**src/rtl/corefifo_wr_ptr_ctrl.sv**
```systemverilog
// Write-side pointer/flag controller for CoreFIFO; flags and Gray pointer registered, 1 clk after write.
// Writes while full are dropped (memwe=0); optional sticky overflow under `COREFIFO_WR_OVERFLOW_EN.
module corefifo_wr_ptr_ctrl #(
  parameter int ADDRWIDTH    = 3,
  parameter int AFULL_THRESH = 6
) (
  input  logic                 clk,
  input  logic                 rstn,
  input  logic                 we,
  input  logic [ADDRWIDTH:0]   rptr_gray_sync,
  output logic                 memwe,
  output logic [ADDRWIDTH-1:0] waddr,
  output logic [ADDRWIDTH:0]   wptr_gray,
  output logic                 wfull,
  output logic                 wafull,
  output logic [ADDRWIDTH:0]   wcount,
  output logic                 overflow
);

  localparam int PW = ADDRWIDTH + 1;
  localparam logic [ADDRWIDTH:0] DEPTH_P  = {1'b1, {ADDRWIDTH{1'b0}}};
  localparam logic [ADDRWIDTH:0] THRESH_P = PW'(AFULL_THRESH);

  logic [ADDRWIDTH:0] wbin;
  logic [ADDRWIDTH:0] wbin_next;
  logic [ADDRWIDTH:0] rbin;
  logic [ADDRWIDTH:0] cnt_next;
  logic               acc;

  // Each binary bit is the XOR of all Gray bits at and above it.
  always_comb begin
    rbin = '0;
    for (int i = 0; i < PW; i++) begin
      rbin[i] = ^(rptr_gray_sync >> i);
    end
  end

  // Gated by rstn so the RAM never sees a write while the pointer is held in reset.
  assign memwe     = we & ~wfull & rstn;
  assign acc       = memwe;
  assign wbin_next = wbin + {{ADDRWIDTH{1'b0}}, acc};
  assign cnt_next  = wbin_next - rbin;
  assign waddr     = wbin[ADDRWIDTH-1:0];

  always_ff @(posedge clk) begin
    if (!rstn) begin
      wbin      <= '0;
      wptr_gray <= '0;
      wcount    <= '0;
      wfull     <= 1'b0;
      wafull    <= 1'b0;
    end else begin
      wbin      <= wbin_next;
      wptr_gray <= wbin_next ^ (wbin_next >> 1);
      wcount    <= cnt_next;
      wfull     <= (cnt_next == DEPTH_P);
      wafull    <= (cnt_next >= THRESH_P);
    end
  end

`ifdef COREFIFO_WR_OVERFLOW_EN
  logic ovf_q;

  always_ff @(posedge clk) begin
    if (!rstn) begin
      ovf_q <= 1'b0;
    end else if (we && wfull) begin
      ovf_q <= 1'b1;
    end
  end

  assign overflow = ovf_q;
`else
  assign overflow = 1'b0;
`endif

endmodule

```
**config.mk**
```make
export PLATFORM = asap7
export DESIGN_NAME = corefifo_wr_ptr_ctrl
export DESIGN_NICKNAME = d
export VERILOG_FILES = /design/src/rtl/corefifo_wr_ptr_ctrl.sv
export SDC_FILE = /design/constraint.sdc
export NUM_CORES = 1
export LEC_CHECK = 0
export BUFFER_PORTS_ARGS = -buffer_cell BUFx4_ASAP7_75t_R
export CORE_MARGIN = 0.75
export CORE_UTILIZATION = 41
export CORNER = TC
export CTS_CLUSTER_SIZE = 30
export DETAILED_ROUTE_END_ITERATION = 16
export PLACE_DENSITY = 0.76
export SKIP_LAST_GASP = 1
export SLEW_MARGIN = 20
export SYNTH_ARGS = -nofsm -noshare
export SYNTH_HDL_FRONTEND = slang
export SYNTH_SLANG_ARGS = --single-unit
```
**constraint.sdc**
```tcl
# times in ps, capacitances in fF
create_clock -name clk -period 860 [get_ports clk]
set_clock_uncertainty 20 [all_clocks]
set_input_delay 43 -clock clk [delete_from_list [all_inputs] [get_ports clk]]
set_output_delay 43 -clock clk [all_outputs]
set_load 1 [all_outputs]
```
==> results of run 1 <==
[flip-flops by register name (all words and copies together) (netlist names)]
| name | cells |
|---|---|
| wptr_gray | 4 |
| wfull | 1 |
| wcount | 4 |
| wbin | 3 |
| wafull | 1 |
[power groups by stage]
| stage | sequential, mW | combinational (mW) | clock (mW) |
|---|---|---|---|
| 6_report | 0.0219 | 0.0168 | 0.0105 |
| 2_1_floorplan | 0.0225 | 0.0120 | 0 |
| 5_1_grt | 0.0220 | 0.0177 | 0.0114 |
| 3_5_place_dp | 0.0226 | 0.0169 | 0 |
| 4_1_cts | 0.0219 | 0.0169 | 0.0107 |
| 3_3_place_gp | 0.0226 | 0.0168 | 0 |
[per-stage QoR]
stage | area [um2] | setup slack (ps) | power [mW]
2_1_floorplan | 10.2 | 448 | 0.0345
3_3_place_gp | 13.0 | 411 | 0.0394
3_5_place_dp | 13.0 | 405 | 0.0396
4_1_cts | 13.3 | 432 | 0.0495
5_1_grt | 13.3 | 417 | 0.0511
6_report | 13.3 | 434 | 0.0491
[cell type report]
type | count | share of cell area, %
Sequential cell | 13 | 28.4
Multi-Input combinational cell | 43 | 39.7
Clock buffer | 4 | 2.19
Timing Repair Buffer | 20 | 15.3
Inverter | 18 | 6.13
Tap cell | 36 | 7.88
Tie cell | 1 | 0.328
[worst reg2reg max path, stage delays in order (launching register included)]
cell      delay (ps)
DFFHQNx1          61
NAND3x1           27
INVx2             25
NAND2x2           23
XNOR2x2           34
INVx1             15
FAx1              23
INVx1             19
FAx1              29
XNOR2x2           41
XNOR2x2           30
XNOR2x1           23
AND2x4            22
OA211x2           26
[cells by family (layout without fill, tap and decap cells)]
logic type	count (synthesis)	after routing
AND/OR/NAND/NOR	21	21
buffers and inverters	21	42
flip-flops	13	13
AO/OA/AOI/OAI	10	10
XOR/XNOR	10	10
adder cells (fa/ha/maj)	2	2
other	1	1
[placed cells by master, fill, tap and decap left out, types with 4 or more instances in the layout]
master / n
AND2x2: 7
AND3x1: 4
BUFx2: 4
BUFx4: 20
DFFHQNx1: 13
INVx1: 16
OA21x2: 6
XNOR2x2: 6
[final timing paths]
check | endpoint | slack [ps] | depth (start not counted)
worst max-delay path | wfull | 434 | 13
worst min-delay path | wcount[0] | 16 | 2
worst max register to register | wfull | 434 | 13
worst min register to register | wptr_gray[1] | 66 | 2
[metal layers]
metal	vias to the layer above	track usage, %	routed length, um
M1	266	-	-
M2	327	8.07	50
M3	29	9.49	68
M4	16	1.71	9
M5	0	4.29	11
M6	0	0	0
M7	-	0	0
==> results by group, run 1 <==
Worst setup path
  – Critical Path RT: 873 ps
  – Setup crit start kind: register
  – Most frequent cell on the critical path: XNOR2x2
  – RR Startpoint: wfull
  – CP max-delay cell: DFFHQNx1
  – Largest delay share family, worst path: XOR/XNOR gates
  – Critical path origin: wfull
  – Critical Path AT: 438 ps
  – CP max stage delay: 61 ps
  – Worst-path cell chain: NAND3x1 > INVx2 > NAND2x2 > XNOR2x2 > INVx1 > FAx1 > INVx1 > FAx1 > XNOR2x2 > XNOR2x2 > XNOR2x1 > AND2x4 > OA211x2
  – Crit end category: register
  – Crit-path max FO: 7
  – Number of buffers and inverters on the critical path: 3
  – Critical path class: register to register

Logic synthesis
  – Post-synth top area cell: DFFHQNx1
  – Largest family of logic cells by synthesized area: simple AND/OR/NAND/NOR gates
  – Async set-reset flop share out of synthesis: 0%
  – Simple-Gate Fraction of Synth Area: 21.1%
  – Yosys top cell area share: 37.3%
  – Register area share after synthesis: 37.3%
  – Syn Inst Count: 78
  – Post-synth top flop: DFFHQNx1
  – Syn Std Cell Area: slightly above 10 um2
  – Post-synth top cells: INVx1, DFFHQNx1, AND2x2
  – Synth Area per Inst: 0.130 um2
  – Post-Syn Nets: 87
  – XOR/XNOR Fraction of Synth Area: ~16%
  – Synth top area cells: DFFHQNx1, XNOR2x2, INVx1
  – Most frequent cell after synthesis: INVx1
  – Register bit total from synthesis: 13
  – Distinct cells, synth: 24
  – Adder-Cell Fraction of Synth Area: 4.02%
  – Synth warnings: 1
  – Compound-cell area share of the yosys netlist: 10.9%

Global routing
  – Number of global-route vias before repair: 628
  – GRT Total Usage: under 10%
  – Largest net degree at the start of global routing: 13
  – Grt ovf: 0
  – First-pass GRT wire length: 244 um

Power and ir drop
  – Switching power: 13.7 uW
  – Peak supply drop: between 1 and 1.5 mV
  – Leakage: 12.3 nW
  – Comb pwr share: 34.1%
  – Cell Pwr Density: 3690 nW/um2
  – Clock share of power: 21.4%
  – Sequential group share of total power: between 40% and 50%
  – Int Pwr: 35.5 uW
  – Sw frac: 27.8%

Die
  – Starting Density: between 40% and 50%
  – Die area: 42.0 um2
  – Die X-Extent: 6.48 um
  – Die H: 6.48 um
  – I/O Pins: 22
  – Row cnt: 18
  – Core ar.: 24.1 um2

Status
  – Status: completed

Cells and area
  – Core Util, Final: 55.2%
  – Finished Layout Cells: between 100 and 150
  – Area delta synth->final: 31.1%
  – Filler Cells Inserted: 133
  – Register area: 3.79 um2
  – ANT cells: 0
  – Final-stage net count: 109
  – Area of the multi-input gates: 5.29 um2
  – Share of cells above drive strength 1: approximately 55%

Detailed routing
  – Vias post-DR: 638
  – Final WL: 140 um
  – DRC: 0
  – WL per Instance: 1.04 um
  – First-pass DRT Iterations: 2
  – Antenna Nets Post-Route: 0
  – Routed vias/inst: between 4 and 5
  – Starting DRT DRC Count: 5

Timing
  – Fmax: 2.35 GHz
  – Max-slew headroom: ~79%
  – Final Cycle Share: 49.5%
  – Fin. max-slew vios: 0
  – Worst-Margin Slew: 66.3 ps
  – Hold Vio Cnt, Final: 0
  – Final Setup Violations: 0
  – Min Clock Period, post-route: between 400 and 500 ps
  – Setup repair after global routing missed its margin: false
  – Setup total negative slack: 0 ps
  – Hold Worst Slack: ~16 ps

Clock tree
  – Total setup buffers inserted after CTS: 0
  – Clk Latency, worst-skew pair: 42 ps
  – CTS resizes: 0
  – Post-CTS Hold Fix Bufs: 0
  – Clk root buf: BUFx2
  – CTS HTree Levels: 1
  – Num CTS Buffers: 3
  – CTS tree: done
  – Clock Sinks: 13
  – Longest Clk Path Bufs: 2
  – Clock-pin slew on the worst setup and hold paths: around 23 ps

Placed design
  – Dpl hpwl: 116 um
  – DP Cell Count: 131
  – GPL Wtd Cong: 0.461
  – I/O Buffers: 20

Min path
  – Hold Startpoint: rstn
  – HP Class: input pin to register

Run
  – Max-cap violations: 0
No activity file was read; power rests on OpenSTA's default activity.
==> run 2, diff against run 1 <==
--- a/config.mk
+++ b/config.mk
@@ -11,7 +11,7 @@
 export CORNER = TC
 export CTS_CLUSTER_SIZE = 30
 export DETAILED_ROUTE_END_ITERATION = 16
-export PLACE_DENSITY = 0.76
+export PLACE_DENSITY = 0.78
 export SKIP_LAST_GASP = 1
 export SLEW_MARGIN = 20
 export SYNTH_ARGS = -nofsm -noshare
==> constraint.sdc (replaced) <==
# times in ps, capacitances in fF
create_clock -name clk -period 365 [get_ports clk]
set_clock_uncertainty 20 [all_clocks]
set_input_delay 18.25 -clock clk [delete_from_list [all_inputs] [get_ports clk]]
set_output_delay 18.25 -clock clk [all_outputs]
set_load 1 [all_outputs]
==> run 2 against run 1 <==
Against the previous run: the flow now finishes with violations (negative setup slack); flip-flop and latch count unchanged; first-iteration DRC count grew to 3.8 times the previous value; maximum frequency increased by 8.8%; non-clock buffer count is 14 higher; power rose to 2.6 times the previous value; setup slack worse by 460 ps; critical path depth is 1 lower; critical endpoint unchanged.
==> results by group, run 2 (synthesis results as in run 1) <==
Timing
  – Hold Vio Cnt, Final: 0 (unchanged)
  – Max-slew headroom: 78.0% (was 79.3%)
  – Fin. max-slew vios: 0 (unchanged)
  – Hold Worst Slack: 8.20 ps (was 15.8 ps)
  – Fmax: 2.56 GHz (was 2.35 GHz)
  – Final Setup Violations: 3 (was 0)
  – Final WS setup: -26.1 ps (was 434 ps)
  – Setup total negative slack: -42.5 ps (was 0 ps)
  – Worst-Margin Slew: 70.3 ps (was 66.3 ps)
  – Final Cycle Share: 107% (was 49.5%)
  – Setup repair after global routing missed its margin: true (was false)
  – Min Clock Period, post-route: 391 ps (was 426 ps)

Clock tree
  – Clk root buf: BUFx2 (unchanged)
  – Clock Sinks: 13 (unchanged)
  – Clock-pin slew on the worst setup and hold paths: 26 ps (was 23 ps)
  – Longest Clk Path Bufs: 2 (unchanged)
  – Clk Latency, worst-skew pair: 42 ps (about the same)
  – Num CTS Buffers: 3 (unchanged)
  – CTS tree: done (unchanged)
  – CTS HTree Levels: 1 (unchanged)
  – Post-CTS Hold Fix Bufs: 0 (unchanged)

Cells and area
  – Share of cells above drive strength 1: 61.1% (was 54.5%)
  – Final-stage net count: 123 (was 109)
  – Area delta synth->final: 44.6% (was 31.1%)
  – Commonest non-fill, non-tap cell in the layout: BUFx4 (unchanged)
  – Final Cell Area: 14.7 um2 (was 13.3 um2)
  – ANT cells: 0 (unchanged)
  – Biggest regs: wcount: 4 flops, wptr_gray: 4 flops, wbin: 3 flops (unchanged)
  – Commonest non-fill, non-tap cells in the layout: BUFx4, INVx1, BUFx3 (was BUFx4, INVx1, DFFHQNx1)

Worst setup path
  – CP max-delay cell: DFFHQNx1 (unchanged)
  – Crit-path max FO: 3 (was 7)
  – Worst-path cell chain: NAND3x1 > INVx2 > XNOR2x2 > NOR2x2 > FAx1 > INVx1 > FAx1 > XNOR2x2 > XNOR2x2 > XNOR2x1 > AND2x4 > OA211x2 (was NAND3x1 > INVx2 > NAND2x2 > XNOR2x2 > INVx1 > FAx1 > INVx1 > FAx1 > XNOR2x2 > XNOR2x2 > XNOR2x1 > AND2x4 > OA211x2)
  – Setup crit start kind: register (unchanged)
  – Crit end category: register (unchanged)
  – Critical path class: register to register (unchanged)
  – Most frequent cell on the critical path: XNOR2x2 (unchanged)
  – CP max stage delay: 61 ps (about the same)
  – Critical Path RT: 379 ps (was 873 ps)
  – Critical Path AT: 405 ps (was 438 ps)

Global routing
  – GRT Total Usage: 5.16% (was 4.75%)
  – First-pass GRT wire length: 274 um (was 244 um)
  – Number of global-route vias before repair: 737 (was 628)
  – Largest net degree at the start of global routing: 12 (was 13)
  – Grt ovf: 0 (unchanged)

Detailed routing
  – Vias post-DR: 721 (was 638)
  – WL per Instance: 1.05 um (was 1.04 um)
  – Routed vias/inst: 4.84 (was 4.73)
  – Final WL: 156 um (was 140 um)
  – First-pass DRT Iterations: 2 (unchanged)
  – Starting DRT DRC Count: 19 (was 5)
  – Antenna Nets Post-Route: 0 (unchanged)
  – DRC: 0 (unchanged)

Placed design
  – Placed cell area: 14.3 um2 (was 13.0 um2)
  – Pre-CTS setup slack: -39.4 ps (was 405 ps)
  – I/O Buffers: 20 (unchanged)
  – Dpl hpwl: 136 um (was 116 um)
  – GPL Wtd Cong: 0.462 (was 0.461)

Status
  – Status: finished with violations (was completed)
  – Violated checks: negative setup slack

Power and ir drop
  – Leakage: 14.7 nW (was 12.3 nW)
  – Peak supply drop: 3.17 mV (was 1.14 mV)
  – Final total power: 130 uW (was 49.1 uW)
  – Cell Pwr Density: 8810 nW/um2 (was 3690 nW/um2)

Run
  – Max-cap violations: 0 (unchanged)

Die
  – Core ar.: 24.1 um2 (unchanged)
  – Die area: 42.0 um2 (unchanged)
  – Starting Density: 42.1% (unchanged)
  – Die H: 6.48 um (unchanged)
  – I/O Pins: 22 (unchanged)
  – Row cnt: 18 (unchanged)
  – Die X-Extent: 6.48 um (unchanged)

Min path
  – HP Class: input pin to register (unchanged)
[run 2: worst max-delay path, delay by kind of cell (launching register included)]
kind | cells | cell delay [ps]
xor+xnor | 4 | 132
flops | 1 | 61
simple gates | 3 | 59
fa+ha+maj | 2 | 50
buf+inv | 2 | 34
compound gates | 1 | 26
[run 2: timing repair]
| action | in CTS | in global routing |
|---|---|---|
| setup endpoints to repair | 3 | 3 |
| resized for setup | 0 | 0 |
| pin swaps | 1 | 0 |
| setup buffers | 0 | 0 |
[run 2: where the power goes]
group,leakage [nW],internal (mW),switching (mW),total [mW]
Clock,0.512,0.0199,0.0145,0.0344
Combinational,11.3,0.0261,0.0178,0.0439
Sequential,2.91,0.0495,0.00175,0.0513
[run 2: metrics by stage]
step	cells	utilization (%)
2_1_floorplan	78	-
3_3_place_gp	145	59.1
3_5_place_dp	145	59.1
4_1_cts	149	60.9
5_1_grt	149	60.9
6_report	149	60.9
[run 2: per-layer routing]
layer	GRT usage [%]	up-vias	wire, um
M1	-	295	-
M2	10.2	380	61
M3	10.7	36	76
M4	1.31	10	11
M5	3.14	0	6
M6	0	0	0
M7	0	-	0
[run 2: path summary, 6_finish.rpt]
path,start,end,cells after the start,slack (ps)
worst max-delay path,wfull,wfull,12,-26
worst min-delay path,rstn,wcount[0],3,8
worst max register to register,wfull,wfull,12,-26
worst min register to register,wptr_gray[3],wptr_gray[3],2,69
[run 2: cell type report]
| class | count | area (um2) |
|---|---|---|
| fillers | 138 | 9.45 |
| multi-input cells | 43 | 5.29 |
| flip-flops and latches | 13 | 3.79 |
| repair buffers | 34 | 3.27 |
| well taps | 36 | 1.05 |
| inverters | 18 | 0.831 |
| clock buffers | 4 | 0.423 |
| tie cells | 1 | 0.0437 |
==> run 3, diff against run 2 <==
--- a/config.mk
+++ b/config.mk
@@ -5,7 +5,7 @@
 export SDC_FILE = /design/constraint.sdc
 export NUM_CORES = 1
 export LEC_CHECK = 0
-export BUFFER_PORTS_ARGS = -buffer_cell BUFx4_ASAP7_75t_R
+export BUFFER_PORTS_ARGS = -buffer_cell BUFx2_ASAP7_75t_R
 export CORE_MARGIN = 0.75
 export CORE_UTILIZATION = 41
 export CORNER = TC
==> run 3 against run 2 <==
Against the previous run: the run still ends with negative setup slack unresolved; utilization fell by 2.2 points; setup slack gained 0.27 ps; combinational power decreased by 7.3%; global-route usage increased by 0.055 points; sequential power barely moved; clock power is 29% lower; via count shrank 3.9%; hold slack got worse by 5.3 ps; clock-buffer cell count stayed put; critical path type unchanged; largest cell class unchanged; highest routed layer unchanged.
==> results by group, run 3 (synthesis results as in run 1) <==
Placed design
  – Placed cell area: 13.7 um2 (was 14.3 um2)
  – I/O Buffers: 20 (unchanged)
  – Dpl hpwl: 138 um (was 136 um)
  – GPL Wtd Cong: 0.462 (about the same)
  – DP Cell Count: 145 (unchanged)

Detailed routing
  – DRC: 0 (unchanged)
  – Vias post-DR: 693 (was 721)
  – Routed vias/inst: 4.59 (was 4.84)
  – Antenna Nets Post-Route: 0 (unchanged)
  – WL per Instance: 1.03 um (was 1.05 um)
  – Starting DRT DRC Count: 2 (was 19)
  – Final WL: 156 um (unchanged)
  – First-pass DRT Iterations: 2 (unchanged)

Status
  – Status: finished with violations (unchanged)
  – Violated checks: negative setup slack (unchanged)

Cells and area
  – Biggest regs: wcount: 4 flops, wptr_gray: 4 flops, wbin: 3 flops (unchanged)
  – Final Cell Area: 14.2 um2 (was 14.7 um2)
  – Final-stage net count: 125 (was 123)
  – Share of cells above drive strength 1: 61.7% (was 61.1%)
  – Commonest non-fill, non-tap cell in the layout: BUFx2 (was BUFx4)
  – ANT cells: 0 (unchanged)
  – Finished Layout Cells: 151 (was 149)
  – Area delta synth->final: 39.3% (was 44.6%)
  – Filler Cells Inserted: 133 (was 138)
  – Commonest non-fill, non-tap cells in the layout: BUFx2, BUFx3, INVx1 (was BUFx4, INVx1, BUFx3)

Timing
  – Hold Vio Cnt, Final: 0 (unchanged)
  – Setup total negative slack: -40.4 ps (was -42.5 ps)
  – Hold Worst Slack: 2.89 ps (was 8.20 ps)
  – Min Clock Period, post-route: 391 ps (about the same)
  – Max-slew headroom: 79.2% (was 78.0%)
  – Setup repair after global routing missed its margin: true (unchanged)
  – Worst-Margin Slew: 66.5 ps (was 70.3 ps)
  – Fmax: 2.56 GHz (about the same)
  – Final WS setup: -25.9 ps (was -26.1 ps)
  – Final Setup Violations: 2 (was 3)
  – Fin. max-slew vios: 0 (unchanged)
  – Final Cycle Share: 107% (about the same)

Clock tree
  – Post-CTS Hold Fix Bufs: 0 (unchanged)
  – Clk Latency, worst-skew pair: 41 ps (was 42 ps)
  – Clock Sinks: 13 (unchanged)
  – Clk root buf: BUFx2 (unchanged)
  – CTS tree: done (unchanged)
  – Clock-pin slew on the worst setup and hold paths: 24 ps (was 26 ps)
  – CTS HTree Levels: 1 (unchanged)
  – Longest Clk Path Bufs: 2 (unchanged)
  – Num CTS Buffers: 3 (unchanged)

Global routing
  – Number of global-route vias before repair: 733 (was 737)
  – GRT Total Usage: 5.21% (was 5.16%)
  – Grt ovf: 0 (unchanged)
  – Largest net degree at the start of global routing: 12 (unchanged)
  – First-pass GRT wire length: 277 um (was 274 um)

Die
  – Core ar.: 24.1 um2 (unchanged)
  – I/O Pins: 22 (unchanged)
  – Die area: 42.0 um2 (unchanged)
  – Die H: 6.48 um (unchanged)
  – Starting Density: 42.1% (unchanged)
  – Die X-Extent: 6.48 um (unchanged)
  – Row cnt: 18 (unchanged)

Worst setup path
  – Crit end category: register (unchanged)
  – Critical Path RT: 377 ps (was 379 ps)
  – Critical Path AT: 403 ps (was 405 ps)
  – Critical path class: register to register (unchanged)
  – Crit-path max FO: 3 (unchanged)
  – Worst-path cell chain: NAND3x1 > INVx2 > XNOR2x2 > NOR2x2 > FAx1 > INVx1 > FAx1 > XNOR2x2 > XNOR2x2 > XNOR2x1 > AND2x4 > OA211x2 (unchanged)
  – CP max-delay cell: DFFHQNx1 (unchanged)
  – CP max stage delay: 61 ps (about the same)
  – Setup crit start kind: register (unchanged)
  – Most frequent cell on the critical path: XNOR2x2 (unchanged)

Power and ir drop
  – Final total power: 116 uW (was 130 uW)
  – Int Pwr: 83.6 uW (was 95.5 uW)
  – Comb pwr share: 34.9% (was 33.9%)
  – Sw frac: 28.2% (was 26.3%)
  – Leakage: 13.5 nW (was 14.7 nW)
  – Cell Pwr Density: 8220 nW/um2 (was 8810 nW/um2)
  – Switching power: 32.8 uW (was 34.0 uW)
  – Sequential group share of total power: 44.1% (was 39.6%)
  – Clock share of power: 20.9% (was 26.5%)
  – Peak supply drop: 2.69 mV (was 3.17 mV)

Min path
  – HP Class: input pin to register (unchanged)

Run
  – Max-cap violations: 0 (unchanged)
## run 3: changes by cell type in the layout (fill, tap and decap cells not counted)
cell / previous run / this run
BUFx3: 14 / 16
BUFx4: 20 / 0
BUFx10: 1 / 0
BUFx2: 3 / 24
## run 3: power by group through the flow
stage	Clock [mW]	Combinational (mW)	Sequential, mW
2_1_floorplan	0	0.0282	0.0531
3_3_place_gp	0	0.0400	0.0531
3_5_place_dp	0	0.0405	0.0532
4_1_cts	0.0246	0.0408	0.0514
5_1_grt	0.0260	0.0429	0.0516
6_report	0.0244	0.0407	0.0514
## run 3: final timing paths
path	from	to	slack (ps)	cells past startpoint
max	wfull	wfull	-26	12
min	rstn	wcount[0]	3	3
max reg2reg	wfull	wfull	-26	12
min reg2reg	wptr_gray[3]	wptr_gray[3]	68	2
## run 3: area by class of cell
type / count / area, um2 / share of cell area (%)
multi-input combinational: 43 / 5.29 / 37.4
clock buffer: 4 / 0.292 / 2.06
timing repair buffer: 36 / 2.86 / 20.2
tap: 36 / 1.05 / 7.42
inverter: 18 / 0.831 / 5.87
sequential: 13 / 3.79 / 26.8
tie: 1 / 0.0437 / 0.309
## run 3: layer usage
layer	up-vias	wire, um	GRT usage [%]
M3	33	74	10.6
M4	10	13	1.41
M6	0	0	0
M5	0	11	3.66
M2	351	57	10.0
M1	299	-	-
M7	-	0	0
## run 3: worst max-delay path: cells and delay by family, from the launching register on
kind                     cells  cell delay (ps)
AND/OR/NAND/NOR              3               60
XOR/XNOR                     4              131
AO/OA/AOI/OAI                1               26
buffers and inverters        2               34
flip-flops                   1               61
adder cells (fa/ha/maj)      2               48
## run 3: what timing repair did
| item | in CTS | in global routing |
|---|---|---|
| gates resized for setup | 0 | 0 |
| pin swaps | 1 | 0 |
| setup buffers | 1 | 1 |
| setup endpoints to repair | 3 | 3 |
## run 3: per-stage QoR
stage | setup WS, ps | utilization [%]
finish | -25.9 | 58.6
global route | -41.7 | 58.6
CTS | -30.4 | 58.3
detailed placement | -36.2 | 56.7
global placement | -29.0 | 56.7
floorplan | -38.7 | -
